The PDK used here is IHP SG13G2 with a modified .lib file: the timing, capacitance and power values were changed, while the .lef, .gds and wire RC files are unchanged. All results below are for the modified .lib, and differ from what the original PDK gives.

File: src/rtl/uart_rx.sv
// rtl/uart_rx.sv - 8N1 UART receiver with byte FIFO and DATA/STATUS register reads
//
// Ports:
//   clk      - single clock, rising edge
//   reset_n  - asynchronous active-low reset
//   addr     - register select, only addr[2] decoded (0 = DATA, 1 = STATUS)
//   din      - write data (no writable registers, ignored)
//   dout     - registered read data, valid for one cycle after the access
//   wr       - 1 = write, 0 = read, qualified by valid
//   valid    - single-cycle bus access strobe
//   rxd      - asynchronous serial input, idle high, LSB first
module uart_rx #(
  parameter int BIT_TIME   = 433,
  parameter int FIFO_DEPTH = 8
) (
  input  logic        clk,
  input  logic        reset_n,
  input  logic [2:0]  addr,
  input  logic [31:0] din,
  output logic [31:0] dout,
  input  logic        wr,
  input  logic        valid,
  input  logic        rxd
);

  localparam int AW = $clog2(FIFO_DEPTH);
  localparam logic [11:0]   CNT_FULL  = 12'(BIT_TIME);
  localparam logic [11:0]   CNT_HALF  = 12'(BIT_TIME / 2);
  localparam logic [AW:0]   DEPTH_CNT = (AW + 1)'(FIFO_DEPTH);
  localparam logic [AW-1:0] PTR_ONE   = AW'(1);
  localparam logic [AW:0]   CNT_ONE   = (AW + 1)'(1);

  typedef enum logic [2:0] {IDLE, START, DATA, STOP, WAIT_HIGH} state_t;

  state_t        state, state_n;
  logic [11:0]   cnt, cnt_n;
  logic [2:0]    idx, idx_n;
  logic [7:0]    shreg, shreg_n;
  logic          push, fe_set;
  logic          rxd_meta, rxd_s;

  logic [7:0]    mem [FIFO_DEPTH];
  logic [AW-1:0] wptr, rptr;
  logic [AW:0]   count;
  logic          oe, fe;

  logic          rd_data, rd_stat, pop, full, push_ok, oe_set;
  logic [4:0]    count_ext;
  logic [31:0]   status;
  logic          unused_ok;

  assign unused_ok = ^{din, addr[1:0]};

  // Two-flop synchronizer; resets to the idle line level so no false start.
  always_ff @(posedge clk or negedge reset_n) begin
    if (!reset_n) begin
      rxd_meta <= 1'b1;
      rxd_s    <= 1'b1;
    end else begin
      rxd_meta <= rxd;
      rxd_s    <= rxd_meta;
    end
  end

  always_ff @(posedge clk or negedge reset_n) begin
    if (!reset_n) begin
      state <= IDLE;
      cnt   <= '0;
      idx   <= '0;
      shreg <= '0;
    end else begin
      state <= state_n;
      cnt   <= cnt_n;
      idx   <= idx_n;
      shreg <= shreg_n;
    end
  end

  always_comb begin
    state_n = state;
    cnt_n   = cnt;
    idx_n   = idx;
    shreg_n = shreg;
    push    = 1'b0;
    fe_set  = 1'b0;
    case (state)
      IDLE: begin
        cnt_n = '0;
        if (!rxd_s) state_n = START;
      end
      START: begin
        // Re-check the line at mid start bit; a high level means a glitch.
        if (cnt == CNT_HALF) begin
          cnt_n = '0;
          if (!rxd_s) begin
            state_n = DATA;
            idx_n   = '0;
          end else begin
            state_n = IDLE;
          end
        end else begin
          cnt_n = cnt + 12'd1;
        end
      end
      DATA: begin
        if (cnt == CNT_FULL) begin
          cnt_n   = '0;
          shreg_n = {rxd_s, shreg[7:1]};
          idx_n   = idx + 3'd1;
          if (idx == 3'd7) state_n = STOP;
        end else begin
          cnt_n = cnt + 12'd1;
        end
      end
      STOP: begin
        if (cnt == CNT_FULL) begin
          cnt_n = '0;
          if (rxd_s) begin
            push    = 1'b1;
            state_n = IDLE;
          end else begin
            fe_set  = 1'b1;
            state_n = WAIT_HIGH;
          end
        end else begin
          cnt_n = cnt + 12'd1;
        end
      end
      WAIT_HIGH: begin
        // A held-low line (break) must not be mistaken for a new start bit.
        cnt_n = '0;
        if (rxd_s) state_n = IDLE;
      end
      default: state_n = IDLE;
    endcase
  end

  assign rd_data = valid && !wr && !addr[2];
  assign rd_stat = valid && !wr && addr[2];
  assign pop     = rd_data && (count != '0);
  assign full    = (count == DEPTH_CNT);
  // A pop on the same edge frees the slot, so a push into a full FIFO still fits.
  assign push_ok = push && (!full || pop);
  assign oe_set  = push && full && !pop;

  assign count_ext = 5'(count);
  assign status    = {20'b0, count_ext[3:0], 4'b0, fe, 1'b0, oe, (count != '0)};

  always_ff @(posedge clk) begin
    if (push_ok) mem[wptr] <= shreg;
  end

  always_ff @(posedge clk or negedge reset_n) begin
    if (!reset_n) begin
      wptr  <= '0;
      rptr  <= '0;
      count <= '0;
      oe    <= 1'b0;
      fe    <= 1'b0;
      dout  <= '0;
    end else begin
      if (push_ok) wptr <= wptr + PTR_ONE;
      if (pop)     rptr <= rptr + PTR_ONE;
      if (push_ok && !pop)      count <= count + CNT_ONE;
      else if (pop && !push_ok) count <= count - CNT_ONE;
      // Set wins over the clear-on-read of STATUS.
      oe <= oe_set | (oe & ~rd_stat);
      fe <= fe_set | (fe & ~rd_stat);
      if (rd_data)      dout <= (count != '0) ? {24'b0, mem[rptr]} : 32'b0;
      else if (rd_stat) dout <= status;
      else              dout <= 32'b0;
    end
  end

endmodule

File: config.mk
export PLATFORM = ihp-sg13g2
export DESIGN_NAME = uart_rx
export DESIGN_NICKNAME = d
export VERILOG_FILES = /design/src/rtl/uart_rx.sv
export SDC_FILE = /design/constraint.sdc
export NUM_CORES = 1
export LEC_CHECK = 0
export BUFFER_PORTS_ARGS = -buffer_cell sg13g2_buf_2
export CAP_MARGIN = 5
export CORE_MARGIN = 20
export CORE_UTILIZATION = 53
export CTS_BUF_LIST = sg13g2_buf_16
export CTS_CLUSTER_DIAMETER = 40
export DETAILED_ROUTE_END_ITERATION = 8
export LIB_FILES = /design/modified/sg13g2_stdcell_typ_1p20V_25C.lib
export MAX_ROUTING_LAYER = Metal4
export PLACE_DENSITY_LB_ADDON = 0.2
export RECOVER_POWER = 50
export SYNTH_ARGS = -nofsm -noshare
export SYNTH_HDL_FRONTEND = slang
export SYNTH_SLANG_ARGS = --single-unit
File: constraint.sdc
create_clock -name clk -period 1.35 [get_ports clk]
set_clock_uncertainty 0.05 [all_clocks]
set_input_delay 0.135 -clock clk [delete_from_list [all_inputs] [get_ports clk]]
set_output_delay 0.135 -clock clk [all_outputs]
set_load 0.02 [all_outputs]
File: ihp-sg13g2_excerpts/config.mk
# Some lines of ihp-sg13g2/config.mk
# A value set with ?= is a default, which the design's own settings replace.
export DONT_USE_CELLS += \
sg13g2_lgcp_1 \
sg13g2_sighold \
sg13g2_slgcp_1 \
sg13g2_dfrbp_2
export IO_PLACER_V ?= Metal2
export IO_PLACER_H ?= Metal3
export MIN_ROUTING_LAYER    ?= Metal2
export MAX_ROUTING_LAYER    ?= Metal5
File: ihp-sg13g2_excerpts/tech.lef
# Some lines of ihp-sg13g2/lef/sg13g2_tech.lef
LAYER Metal1
  TYPE ROUTING ;
  DIRECTION HORIZONTAL ;
  PITCH 0.42 ;
  WIDTH 0.16 ;
END Metal1
LAYER Metal2
  TYPE ROUTING ;
  DIRECTION VERTICAL ;
  PITCH 0.48 ;
  WIDTH 0.20 ;
END Metal2
LAYER Metal3
  TYPE ROUTING ;
  DIRECTION HORIZONTAL ;
  PITCH 0.42 ;
  WIDTH 0.20 ;
END Metal3
LAYER Metal4
  TYPE ROUTING ;
  DIRECTION VERTICAL ;
  PITCH 0.48 ;
  WIDTH 0.20 ;
END Metal4
LAYER Metal5
  TYPE ROUTING ;
  DIRECTION HORIZONTAL ;
  PITCH 0.42 ;
  WIDTH 0.20 ;
END Metal5
# Some lines of ihp-sg13g2/lef/sg13g2_stdcell.lef
SITE CoreSite
  CLASS CORE ;
  SIZE 0.48 BY 3.78 ;
END CoreSite
File: ihp-sg13g2_excerpts/setRC.tcl
# Some lines of ihp-sg13g2/setRC.tcl
# kohm/um and pF/um, for estimates until the routed wires are extracted.
set_layer_rc -layer Metal2 -resistance 2.53519E-03 -capacitance 1.69121E-04
set_layer_rc -layer Metal3 -resistance 1.54329E-03 -capacitance 1.82832E-04
set_layer_rc -layer Metal4 -resistance 6.31424E-04 -capacitance 1.66454E-04
set_layer_rc -layer Metal5 -resistance 6.84051E-04 -capacitance 8.57431E-05
set_wire_rc -signal -resistance 2.07259E-03 -capacitance 1.73072E-04
set_wire_rc -clock -resistance 2.48603E-03 -capacitance 1.44812E-04
File: ihp-sg13g2_excerpts/modified/cells.lib
/* modified .lib: these are not the original PDK's values */
/* An excerpt, not the whole library; the values are the modified ones that the flow read. Cells:
   for some kinds of gate, the type with the most total area after synthesis. It also covers part of
   the worst setup path after layout. Some of that path's arcs have their delay table, with only the
   index points near the path's slews and loads. Where several tables fit an arc's edges, the
   slowest sets its delay; tables that set no delay on this path are left out. The other tables are
   samples, cut to their first index points. Other cells, attributes and tables are omitted. */
/* /design/modified/sg13g2_stdcell_typ_1p20V_25C.lib (modified) */
library (sg13g2_stdcell_typ_1p20V_25C) {
  delay_model : table_lookup;
  capacitive_load_unit (1,pf);
  leakage_power_unit : "1pW";
  time_unit : "1ns";
  voltage_unit : "1V";
  nom_voltage : 1.2;
  power_lut_template (POWER_7x7ds1) {
    variable_1 : input_transition_time;
    variable_2 : total_output_net_capacitance;
  }
  lu_table_template (TIMING_DELAY_7x7ds1) {
    variable_1 : input_net_transition;
    variable_2 : total_output_net_capacitance;
  }
  power_lut_template (passive_POWER_7x1ds1) {
    variable_1 : input_transition_time;
  }
  cell (sg13g2_a21oi_1) {
    area : 9.072;
    cell_leakage_power : 59.528;
    pin (Y) {
      direction : "output";
      function : "!((A1*A2)+B1)";
      max_capacitance : 0.3;
      timing () {
        related_pin : "A1";
        timing_sense : negative_unate;
        timing_type : combinational;
        cell_rise (TIMING_DELAY_7x7ds1) {
          index_1 ("0.0186, 0.0966, 0.174");
          index_2 ("0.001, 0.0234");
          values ( \
            "0.0492557, 0.187638", \
            "0.0762802, 0.22172", \
            "0.0910734, 0.250375" \
          );
        }
      }
    }
    pin (A1) {
      direction : "input";
      capacitance : 0.0030742;
    }
    pin (A2) {
      direction : "input";
      capacitance : 0.00311048;
    }
    pin (B1) {
      direction : "input";
      capacitance : 0.00293586;
    }
  }
  cell (sg13g2_and2_1) {
    area : 9.072;
    cell_leakage_power : 103.208;
    pin (X) {
      direction : "output";
      function : "(A*B)";
      max_capacitance : 0.3;
      timing () {
        related_pin : "A";
        timing_sense : positive_unate;
        timing_type : combinational;
        cell_rise (TIMING_DELAY_7x7ds1) {
          index_1 ("0.0186, 0.0966, 0.174");
          index_2 ("0.001, 0.0234");
          values ( \
            "0.0444193, 0.0905049", \
            "0.0659864, 0.112724", \
            "0.0801394, 0.127431" \
          );
        }
      }
    }
    pin (A) {
      direction : "input";
      capacitance : 0.00221203;
    }
    pin (B) {
      direction : "input";
      capacitance : 0.00220642;
    }
  }
  cell (sg13g2_buf_8) {
    area : 23.5872;
    cell_leakage_power : 547.225;
    pin (X) {
      direction : "output";
      function : "A";
      max_capacitance : 2.4;
      timing () {
        related_pin : "A";
        timing_sense : positive_unate;
        timing_type : combinational;
        cell_rise (TIMING_DELAY_7x7ds1) {
          index_1 ("0.174, 0.3294");
          index_2 ("0.001, 0.1872");
          values ( \
            "0.120642, 0.198141", \
            "0.156921, 0.238973" \
          );
        }
      }
      internal_power () {
        related_pin : "A";
        rise_power (POWER_7x7ds1) {
          index_1 ("0.0186, 0.0966");
          index_2 ("0.001, 0.1872, 0.312");
          values ( \
            "0.0453944, 0.0505861, 0.0508487", \
            "0.0445002, 0.0480926, 0.0493348" \
          );
        }
      }
    }
    pin (A) {
      direction : "input";
      capacitance : 0.00591039;
    }
  }
  cell (sg13g2_dfrbpq_1) {
    area : 48.9888;
    cell_leakage_power : 566.673;
    pin (Q) {
      direction : "output";
      function : "IQ";
      max_capacitance : 0.3;
      timing () {
        related_pin : "CLK";
        timing_sense : non_unate;
        timing_type : rising_edge;
        cell_rise (TIMING_DELAY_7x7ds1) {
          index_1 ("0.0186, 0.0966, 0.174");
          index_2 ("0.001, 0.0234, 0.039");
          values ( \
            "0.131302, 0.186107, 0.222492", \
            "0.162862, 0.21815, 0.254633", \
            "0.184424, 0.23961, 0.276084" \
          );
        }
      }
    }
    pin (CLK) {
      direction : "input";
      capacitance : 0.00204956;
      internal_power () {
        rise_power (passive_POWER_7x1ds1) {
          index_1 ("0.0186, 0.0966, 0.174");
          values ( \
            "0.0171225, 0.0165238, 0.0165647" \
          );
        }
      }
    }
    pin (D) {
      direction : "input";
      capacitance : 0.00105052;
    }
    pin (RESET_B) {
      direction : "input";
      capacitance : 0.00376413;
    }
    ff (IQ,IQN) {
      clear : "RESET_B'";
      clocked_on : "CLK";
      next_state : "D";
    }
  }
  cell (sg13g2_inv_1) {
    area : 5.4432;
    cell_leakage_power : 35.2818;
    pin (Y) {
      direction : "output";
      function : "!(A)";
      max_capacitance : 0.3;
      timing () {
        related_pin : "A";
        timing_sense : negative_unate;
        timing_type : combinational;
        cell_rise (TIMING_DELAY_7x7ds1) {
          index_1 ("0.0186, 0.0966");
          index_2 ("0.001, 0.0234");
          values ( \
            "0.0195365, 0.0806521", \
            "0.0378417, 0.12101" \
          );
        }
      }
    }
    pin (A) {
      direction : "input";
      capacitance : 0.0026954;
    }
  }
  cell (sg13g2_mux2_1) {
    area : 18.144;
    cell_leakage_power : 268.51;
    pin (X) {
      direction : "output";
      function : "(!S*A0)+(S*A1)";
      max_capacitance : 0.3;
      timing () {
        related_pin : "S";
        timing_sense : negative_unate;
        timing_type : combinational;
        when : "(A0 * !A1)";
        cell_fall (TIMING_DELAY_7x7ds1) {
          index_1 ("0.0186, 0.0966");
          index_2 ("0.001, 0.0234");
          values ( \
            "0.152468, 0.225152", \
            "0.189191, 0.261797" \
          );
        }
      }
      internal_power () {
        related_pin : "S";
        rise_power (POWER_7x7ds1) {
          index_1 ("0.0186, 0.0966, 0.174");
          index_2 ("0.001, 0.0234");
          values ( \
            "0.0103475, 0.0107814", \
            "0.0102434, 0.0106553", \
            "0.0102078, 0.010539" \
          );
        }
      }
    }
    pin (A0) {
      direction : "input";
      capacitance : 0.00236347;
    }
    pin (A1) {
      direction : "input";
      capacitance : 0.00245192;
    }
    pin (S) {
      direction : "input";
      capacitance : 0.00429276;
    }
  }
  cell (sg13g2_nand2_1) {
    area : 7.2576;
    cell_leakage_power : 45.4975;
    pin (Y) {
      direction : "output";
      function : "!(A*B)";
      max_capacitance : 0.3;
    }
    pin (A) {
      direction : "input";
      capacitance : 0.00210673;
    }
    pin (B) {
      direction : "input";
      capacitance : 0.00217403;
    }
  }
  cell (sg13g2_nand4_1) {
    area : 10.8864;
    pin (Y) {
      direction : "output";
      function : "!(A*B*C*D)";
      max_capacitance : 0.3;
      timing () {
        related_pin : "D";
        timing_sense : negative_unate;
        timing_type : combinational;
        cell_fall (TIMING_DELAY_7x7ds1) {
          index_1 ("0.0186, 0.0966");
          index_2 ("0.001, 0.0234");
          values ( \
            "0.0613877, 0.193059", \
            "0.0805076, 0.214589" \
          );
        }
      }
    }
    pin (A) {
      direction : "input";
      capacitance : 0.00209585;
    }
    pin (B) {
      direction : "input";
      capacitance : 0.00219755;
    }
    pin (C) {
      direction : "input";
      capacitance : 0.00221122;
    }
    pin (D) {
      direction : "input";
      capacitance : 0.00218952;
    }
  }
  cell (sg13g2_nor2_1) {
    area : 7.2576;
    cell_leakage_power : 48.9249;
    pin (Y) {
      direction : "output";
      function : "!(A+B)";
      max_capacitance : 0.3;
    }
    pin (A) {
      direction : "input";
      capacitance : 0.00261498;
    }
    pin (B) {
      direction : "input";
      capacitance : 0.00251039;
    }
  }
  cell (sg13g2_nor4_2) {
    area : 21.7728;
    pin (Y) {
      direction : "output";
      function : "!(A+B+C+D)";
      max_capacitance : 0.6;
      timing () {
        related_pin : "D";
        timing_sense : negative_unate;
        timing_type : combinational;
        cell_rise (TIMING_DELAY_7x7ds1) {
          index_1 ("0.0186, 0.0966, 0.174");
          index_2 ("0.001, 0.0468");
          values ( \
            "0.0491901, 0.268532", \
            "0.0683644, 0.288769", \
            "0.0824839, 0.31034" \
          );
        }
      }
    }
    pin (A) {
      direction : "input";
      capacitance : 0.00495264;
    }
    pin (B) {
      direction : "input";
      capacitance : 0.00491676;
    }
    pin (C) {
      direction : "input";
      capacitance : 0.00487797;
    }
    pin (D) {
      direction : "input";
      capacitance : 0.00475921;
    }
  }
  cell (sg13g2_o21ai_1) {
    area : 9.072;
    cell_leakage_power : 106.378;
    pin (Y) {
      direction : "output";
      function : "!((A1+A2)*B1)";
      max_capacitance : 0.3;
      timing () {
        related_pin : "A1";
        timing_sense : negative_unate;
        timing_type : combinational;
        cell_rise (TIMING_DELAY_7x7ds1) {
          index_1 ("0.0186, 0.0966");
          index_2 ("0.001, 0.0234, 0.039");
          values ( \
            "0.0407733, 0.136412, 0.2019", \
            "0.0581625, 0.15618, 0.22184" \
          );
        }
      }
    }
    pin (A1) {
      direction : "input";
      capacitance : 0.00242752;
    }
    pin (A2) {
      direction : "input";
      capacitance : 0.00240523;
    }
    pin (B1) {
      direction : "input";
      capacitance : 0.00231093;
    }
  }
  cell (sg13g2_or4_1) {
    area : 14.5152;
    cell_leakage_power : 117.904;
    pin (X) {
      direction : "output";
      function : "(A+B+C+D)";
      max_capacitance : 0.3;
      timing () {
        related_pin : "A";
        timing_sense : positive_unate;
        timing_type : combinational;
        cell_fall (TIMING_DELAY_7x7ds1) {
          index_1 ("0.0186, 0.0966");
          index_2 ("0.001, 0.0234, 0.039");
          values ( \
            "0.163966, 0.240497, 0.276632", \
            "0.187009, 0.263521, 0.300289" \
          );
        }
      }
      timing () {
        related_pin : "D";
        timing_sense : positive_unate;
        timing_type : combinational;
        cell_fall (TIMING_DELAY_7x7ds1) {
          index_1 ("0.0186, 0.0966, 0.174");
          index_2 ("0.001, 0.0234, 0.039");
          values ( \
            "0.123831, 0.200146, 0.237015", \
            "0.146587, 0.223214, 0.259748", \
            "0.167682, 0.24466, 0.281463" \
          );
        }
      }
    }
    pin (A) {
      direction : "input";
      capacitance : 0.00183737;
    }
    pin (B) {
      direction : "input";
      capacitance : 0.00177298;
    }
    pin (C) {
      direction : "input";
      capacitance : 0.00174972;
    }
    pin (D) {
      direction : "input";
      capacitance : 0.00169143;
    }
  }
  cell (sg13g2_tiehi) {
    area : 7.2576;
    cell_leakage_power : 62.1307;
    pin (L_HI) {
      direction : "output";
      function : "1";
    }
  }
  cell (sg13g2_xnor2_1) {
    area : 14.5152;
    cell_leakage_power : 140.232;
    pin (Y) {
      direction : "output";
      function : "!(A^B)";
      max_capacitance : 0.3;
      timing () {
        related_pin : "A";
        timing_sense : non_unate;
        timing_type : combinational;
        cell_rise (TIMING_DELAY_7x7ds1) {
          index_1 ("0.0186, 0.0966");
          index_2 ("0.001, 0.0234");
          values ( \
            "0.0495005, 0.169638", \
            "0.0745634, 0.198911" \
          );
        }
      }
    }
    pin (A) {
      direction : "input";
      capacitance : 0.00393525;
    }
    pin (B) {
      direction : "input";
      capacitance : 0.00356182;
    }
  }
}
The following results are with the modified .lib, not the original.
# Word-level counts from Yosys, hierarchy flattened
# Memories as Yosys holds them, arrays and structs flattened.
# Cells that the tools add are included.
[word_totals]
regBits = 72
ram_bits = 64
inputBits = 40
output_inout_bits = 32
n_memories = 1
[mem_list]
columns = ["name", "words", "word_bits", "read_ports", "rd_ports_with_merged_regs", "wr", "line_no", "rtl"]
rows = [
  ["mem", 8, 8, 1, 0, 1, "42", "logic [7:0] mem [FIFO_DEPTH];"],
]
[op_classes]
n_addsub = 6
eq_ne = 15
mux = 29
n_bitwise = 5
n_reduce_logical = 25
[op_table]
columns = ["operator", "n"]
rows = [
  ["$mux W12", 4],
  ["$pmux W12 S3", 1],
  ["$mux W3", 10],
  ["$pmux W3 S5", 1],
  ["$ne A2 B2 Y1 const B", 7],
  ["$add A12 B1 Y12 const B", 1],
  ["$eq A12 B8 Y1 const B", 1],
  ["$eq A12 B9 Y1 const B", 1],
  ["$add A3 B1 Y3 const B", 3],
  ["$logic_and A1 B1 Y1", 9],
  ["$mux W1", 8],
  ["$mux W4", 2],
  ["$mux W8", 1],
  ["$eq A3 B2 Y1 const B", 2],
  ["$eq A3 B3 Y1 const B", 2],
  ["$pmux W3 S2", 1],
  ["$reduce_and A6 Y1", 1],
  ["$logic_not A1 Y1", 5],
  ["$add A4 B1 Y4 const B", 1],
  ["$eq A4 B4 Y1 const B", 1],
  ["$reduce_and A4 Y1", 1],
  ["$reduce_bool A2 Y1", 2],
  ["$reduce_bool A4 Y1", 1],
  ["$reduce_or A2 Y1", 2],
  ["10 further kinds", 12],
]

# Logic depth before layout (Yosys ltp)
[depth]
ltp_word = 10
ltp_mapped = 9

# Worst setup path after synthesis
# No wires, ideal clock.
[synth_timing]
kind = "reg-to-reg"
startpoint = "reg cnt[7]"
endpoint = "mem mem[7][2]"
setup_time_ps = 104
t_arrival_ps = 1204
t_required_ps = 1196
path_slack_ps = -8
stages_incl_launch_ff = 10
synth_period_minus_slack_ps = 1358
cell_sequence = "dfrbpq_1 -> buf_8 -> nand4_1 -> or4_1 -> buf_4 -> or4_1 -> buf_8 -> nor4_2 -> buf_8 -> mux2_2"
[synth_via]
elab_chain_cells = 6
[synth_rtl]
columns = ["element", "line_no", "rtl"]
rows = [
  ["start: declaration", "36", "logic [11:0] cnt, cnt_n;"],
  ["start signal: assignment", "73", "cnt <= cnt_n;"],
  ["$eq A12 B9 Y1", "116", "if (cnt == CNT_FULL) begin"],
  ["$mux W1", "116", ""],
  ["$mux W1", "86", "case (state)"],
  ["$logic_and A1 B1 Y1", "143", "assign push_ok = push && (!full || pop);"],
  ["$mux W1", "150", "if (push_ok) mem[wptr] <= shreg;"],
  ["$mux W1 (not written as such)", "150", ""],
  ["end: declaration", "42", ""],
]
# Every way passes these cells.

# Worst setup path in the final report
[layout_timing]
startpoint = "reg cnt[8]"
endpoint = "mem mem[4][5]"
# The elaborated chain is that of the path after synthesis.

# Use of the excerpt's cells after synthesis
[synth_cells_by_type]
columns = ["lib_cell", "n", "total_area_um2"]
rows = [
  ["dfrbpq_1", 116, 5682.7],
  ["mux2_1", 70, 1270.1],
  ["buf_8", 13, 306.6],
  ["xnor2_1", 13, 188.7],
  ["a21oi_1", 17, 154.2],
  ["nand2_1", 21, 152.4],
  ["nor2_1", 20, 145.2],
  ["nor4_2", 6, 130.6],
  ["nand4_1", 11, 119.8],
  ["o21ai_1", 11, 99.8],
  ["inv_1", 16, 87.1],
  ["and2_1", 7, 63.5],
  ["or4_1", 4, 58.1],
  ["tiehi", 1, 7.3],
  ["other types (21)", 153, 2022.8],
  ["all cells", 479, 10488.8],
]

# Slew, load and delay along the final worst setup path
# With extracted wires. A load is pins plus wire; the timer also models wire resistance, so a delay can differ from the table's value at that load.
[layout_launch]
kind = "reg-to-reg"
launch_clk_at_ns = 0.2563
[layout_path_arcs]
columns = ["lib_cell", "arc", "edges", "wire_delay_in_ns", "input_slew_ns", "fanout", "output_load_pF", "cell_delay_ns", "t_out_ns"]
rows = [
  ["dfrbpq_1", "CLK to Q", "rise to rise", 0.0000, 0.0188, 2, 0.0091, 0.1512, 0.4074],
  ["nand4_1", "D to Y", "rise to fall", 0.0001, 0.0392, 2, 0.0039, 0.0835, 0.4910],
  ["or4_1", "D to X", "fall to fall", 0.0000, 0.0623, 2, 0.0114, 0.1720, 0.6630],
  ["or4_1", "A to X", "fall to fall", 0.0002, 0.0595, 5, 0.0297, 0.2670, 0.9301],
  ["nor4_2", "D to Y", "fall to rise", 0.0005, 0.1075, 2, 0.0253, 0.1876, 1.1182],
  ["buf_8", "A to X", "rise to rise", 0.0005, 0.2092, 4, 0.0359, 0.1435, 1.2622],
  ["mux2_1", "S to X", "rise to fall", 0.0006, 0.0395, 1, 0.0063, 0.1796, 1.4424],
]
[layout_path_end]
t_arrival_ns = 1.4425
t_required_ns = 1.4472
path_slack_ns = 0.0047

The following results are with the modified .lib, not the original.
==> results.sh <==
export IMPL_status="complete, but fails checks"
export IMPL_violations="fanout limit"
export IMPL_rsz0062_at_grt="yes"
export IMPL_synthDistinctLibCells=35
export IMPL_synth_top_area_share_pct=54.18
export IMPL_synthFlopType="dfrbpq_1"
export IMPL_fin_cells=641
export IMPL_hold_viol=0
export IMPL_pre_cts_slack_ns=-0.003017
export IMPL_powerDensity_nw_per_um2=1249
export IMPL_rr_startpoint="cnt[8]"
export IMPL_place_area_um2=10910
export IMPL_die_w_um=180.7
export IMPL_gp_congestion=0.6392
export IMPL_areaGrowthSynthToFinish_pct=27.99
export IMPL_clk_pin_slew_ns=0.02
export IMPL_clk_insertion_delay_late_ns=0.26
export IMPL_metal3_length_um=7689
export IMPL_cts_buffers=49
export IMPL_drv_slew=0
export IMPL_yosysTopAreaCell="dfrbpq_1"
export IMPL_top_layer="Metal4"
export IMPL_syn_area_per_cell_um2=21.90
export IMPL_wl_um=17380
export IMPL_gr_usage_all_layers_pct=10.06
export IMPL_path_max_fanout=5
export IMPL_overflow=0
export IMPL_port_buffers=17
export IMPL_wl_per_cell_um=27.12
export IMPL_dieHeight_um=180.7
export IMPL_peakVddDrop_uv=18380
export IMPL_drt_iter0_markers=213
export IMPL_final_core_util_pct=70.39
export IMPL_reg2reg_slack_ns=0.005
export IMPL_num_rows=36
export IMPL_setup_ws_ns=0.004679
export IMPL_pin_count=72
export IMPL_yosysMostFrequentCell="dfrbpq_1"
export IMPL_n_tap_cell=0
export IMPL_tightest_slew_ns=0.2922
export IMPL_crit_type="reg2reg"
export IMPL_synth_comb_area_leader="multiplexers"
export IMPL_drc=0
export IMPL_timing_fmax_mhz=743.3
export IMPL_yosys_warnings=1
export IMPL_synthCells=479
export IMPL_setup_viol=0
export IMPL_syn_area_um2=10490
export IMPL_grt_pass1_vias=4047
export IMPL_fin_nets=671
export IMPL_yosysSeqAreaShare_pct=54.18
export IMPL_min_period_over_period_pct=99.65
export IMPL_clock_sinks=116
export IMPL_dr_pass1_iters=4
export IMPL_diodes=0
export IMPL_start_util_pct=54.99
export IMPL_yosys_top_cells_count="116 x dfrbpq_1, 70 x mux2_1, 42 x buf_1"
export IMPL_worstRegToRegCells=6
export IMPL_drv_fanout=1
export IMPL_endpoint_kind="flop"
export IMPL_start_kind="flop"
export IMPL_core_area_um2=19070
export IMPL_cellLeakagePower_uw=0.4822
export IMPL_hpwl_um=11830
export IMPL_final_antenna_net_count=0
export IMPL_synth_compound_area_share_pct=3.042
export IMPL_cts_max_level=5
export IMPL_dieArea_um2=32650
export IMPL_synth_seq_cells=116
export IMPL_cts_tree="built"
export IMPL_drive_above_1_share_pct=14.82
export IMPL_clockBufferDepth=3
export IMPL_synth_simple_area_share_pct=11.69
export IMPL_critPathLaunch="cnt[8]"
export IMPL_fin_crit_ns=1.345
export IMPL_synth_area_top_cells="dfrbpq_1 54%, mux2_1 12%, mux4_1 5.8%"
export IMPL_endpoint="mem[4][5]"
export IMPL_placed_cells=573
export IMPL_max_slew_margin_pct=88.35
export IMPL_grt_start_max_net_pins=17
export IMPL_drt_metal2_wl_um=9413
export IMPL_vias_per_cell=5.955
export IMPL_metal4_length_um=278
export IMPL_synth_xor_area_share_pct=2.353
export IMPL_regToRegEndpoint="mem[4][5]"
export IMPL_maxCapViolCount=0
export IMPL_vias=3817
export IMPL_final_area_um2=13420
export IMPL_grt_pass1_wl_um=27010
export IMPL_root_buffer="buf_16"
export IMPL_required_ns=1.45
export IMPL_grt_antenna_before_repair=0
export IMPL_synthMuxAreaShare_pct=19.63
export IMPL_arrival_ns=1.44
export IMPL_hold_path_class="in2reg"
==> cell usage in the layout (no fill, tap or decap), types with 2 or more instances in the layout <==
cell and instances:
nor2_1 20, nand2b_1 12, o21ai_1 11, nor4_2 7, buf_4 5, buf_16 49, tielo 20, mux2_1 70
xor2_1 4, nand3_1 11, inv_1 28, and2_1 7, nor3_1 12, buf_1 64, mux4_1 16, xnor2_1 13
buf_2 12, dlygate4sd3_1 3, buf_8 8, nand4_1 11, mux2_2 9, nand2_1 20, a21oi_1 17, a22oi_1 6
nor2b_1 4, nor4_1 6, tiehi 64, and4_1 2, or3_1 2, or4_1 4, or2_1 2, dfrbpq_1 116
==> timing repair <==
item | in CTS | in global routing
hold endpoints to repair | 3 | 0
gates cloned | 0 | 0
hold buffers | 3 | 0
pin swaps | 0 | 8
resized for setup | 7 | 25
endpoints found under the setup margin | 18 | 62
setup buffers | 0 | 4
==> worst min-delay path by stage <==
stage                         from  endpoint  slack [ns]  depth (start not counted)
final                        valid   dout[0]        0.02                          3
after global placement    rxd_meta     rxd_s        0.10                          0
after CTS                    valid   dout[0]       0.008                          3
after global routing         valid   dout[0]        0.03                          3
after detailed placement  rxd_meta     rxd_s        0.10                          0
after floorplan           rxd_meta     rxd_s        0.10                          0
==> per-layer routing <==
layer	global-route usage [%]	up-vias
Metal4	0	0
Metal1	-	1982
Metal2	18.06	1768
Metal5	-	-
Metal3	11.64	67
==> layout make-up <==
| type | instances | area (um^2) |
|---|---|---|
| clock buffer | 49 | 2223 |
| clock inverter | 12 | 65.32 |
| multi-input combinational | 271 | 3866 |
| fill | 774 | 5648 |
| timing repair buffer | 92 | 883.6 |
| tie | 84 | 609.6 |
| inverter | 17 | 94.35 |
| sequential | 116 | 5683 |
==> cells by family (layout without fill, tap and decap cells) <==
| group | count (synthesis) | in the layout |
|---|---|---|
| muxes | 95 | 95 |
| xor gates and xnor gates | 17 | 17 |
| other | 2 | 84 |
| buffers and inverters | 90 | 170 |
| and+or+nand+nor | 125 | 125 |
| DFF | 116 | 116 |
| AOI/OAI and AO/OA | 34 | 34 |
==> where the power goes <==
group          switching [uW]  total [uW]  internal (uW)
clock network            1300        7770           6470
logic                     405        1270            865
registers                 141        7720           7580
total                    1840       16800          14900
==> worst max-delay path: stages (launching register included) <==
cell and delay [ns]:
dfrbpq_1 0.15, nand4_1 0.08, or4_1 0.17, or4_1 0.27, nor4_2 0.19, buf_8 0.14
mux2_1 0.18
==> metrics by stage <==
step / hold WS (ns) / total power [uW] / setup TNS (ns)
final: 0.02149 / 16770 / 0
after global routing: 0.02999 / 17080 / -1.102
after CTS: 0.008135 / 16800 / -0.01832
after detailed placement: 0.1048 / 9022 / -0.003017
after global placement: 0.1037 / 9010 / 0
after floorplan: 0.1025 / 8930 / 0
==> registers in the layout (all words and copies together), names as in the netlist, 4 cells and up <==
register and count:
cnt 12, shreg 8, count 4, dout 12, mem 64
Note: power is estimated with default switching activity, not from simulation.
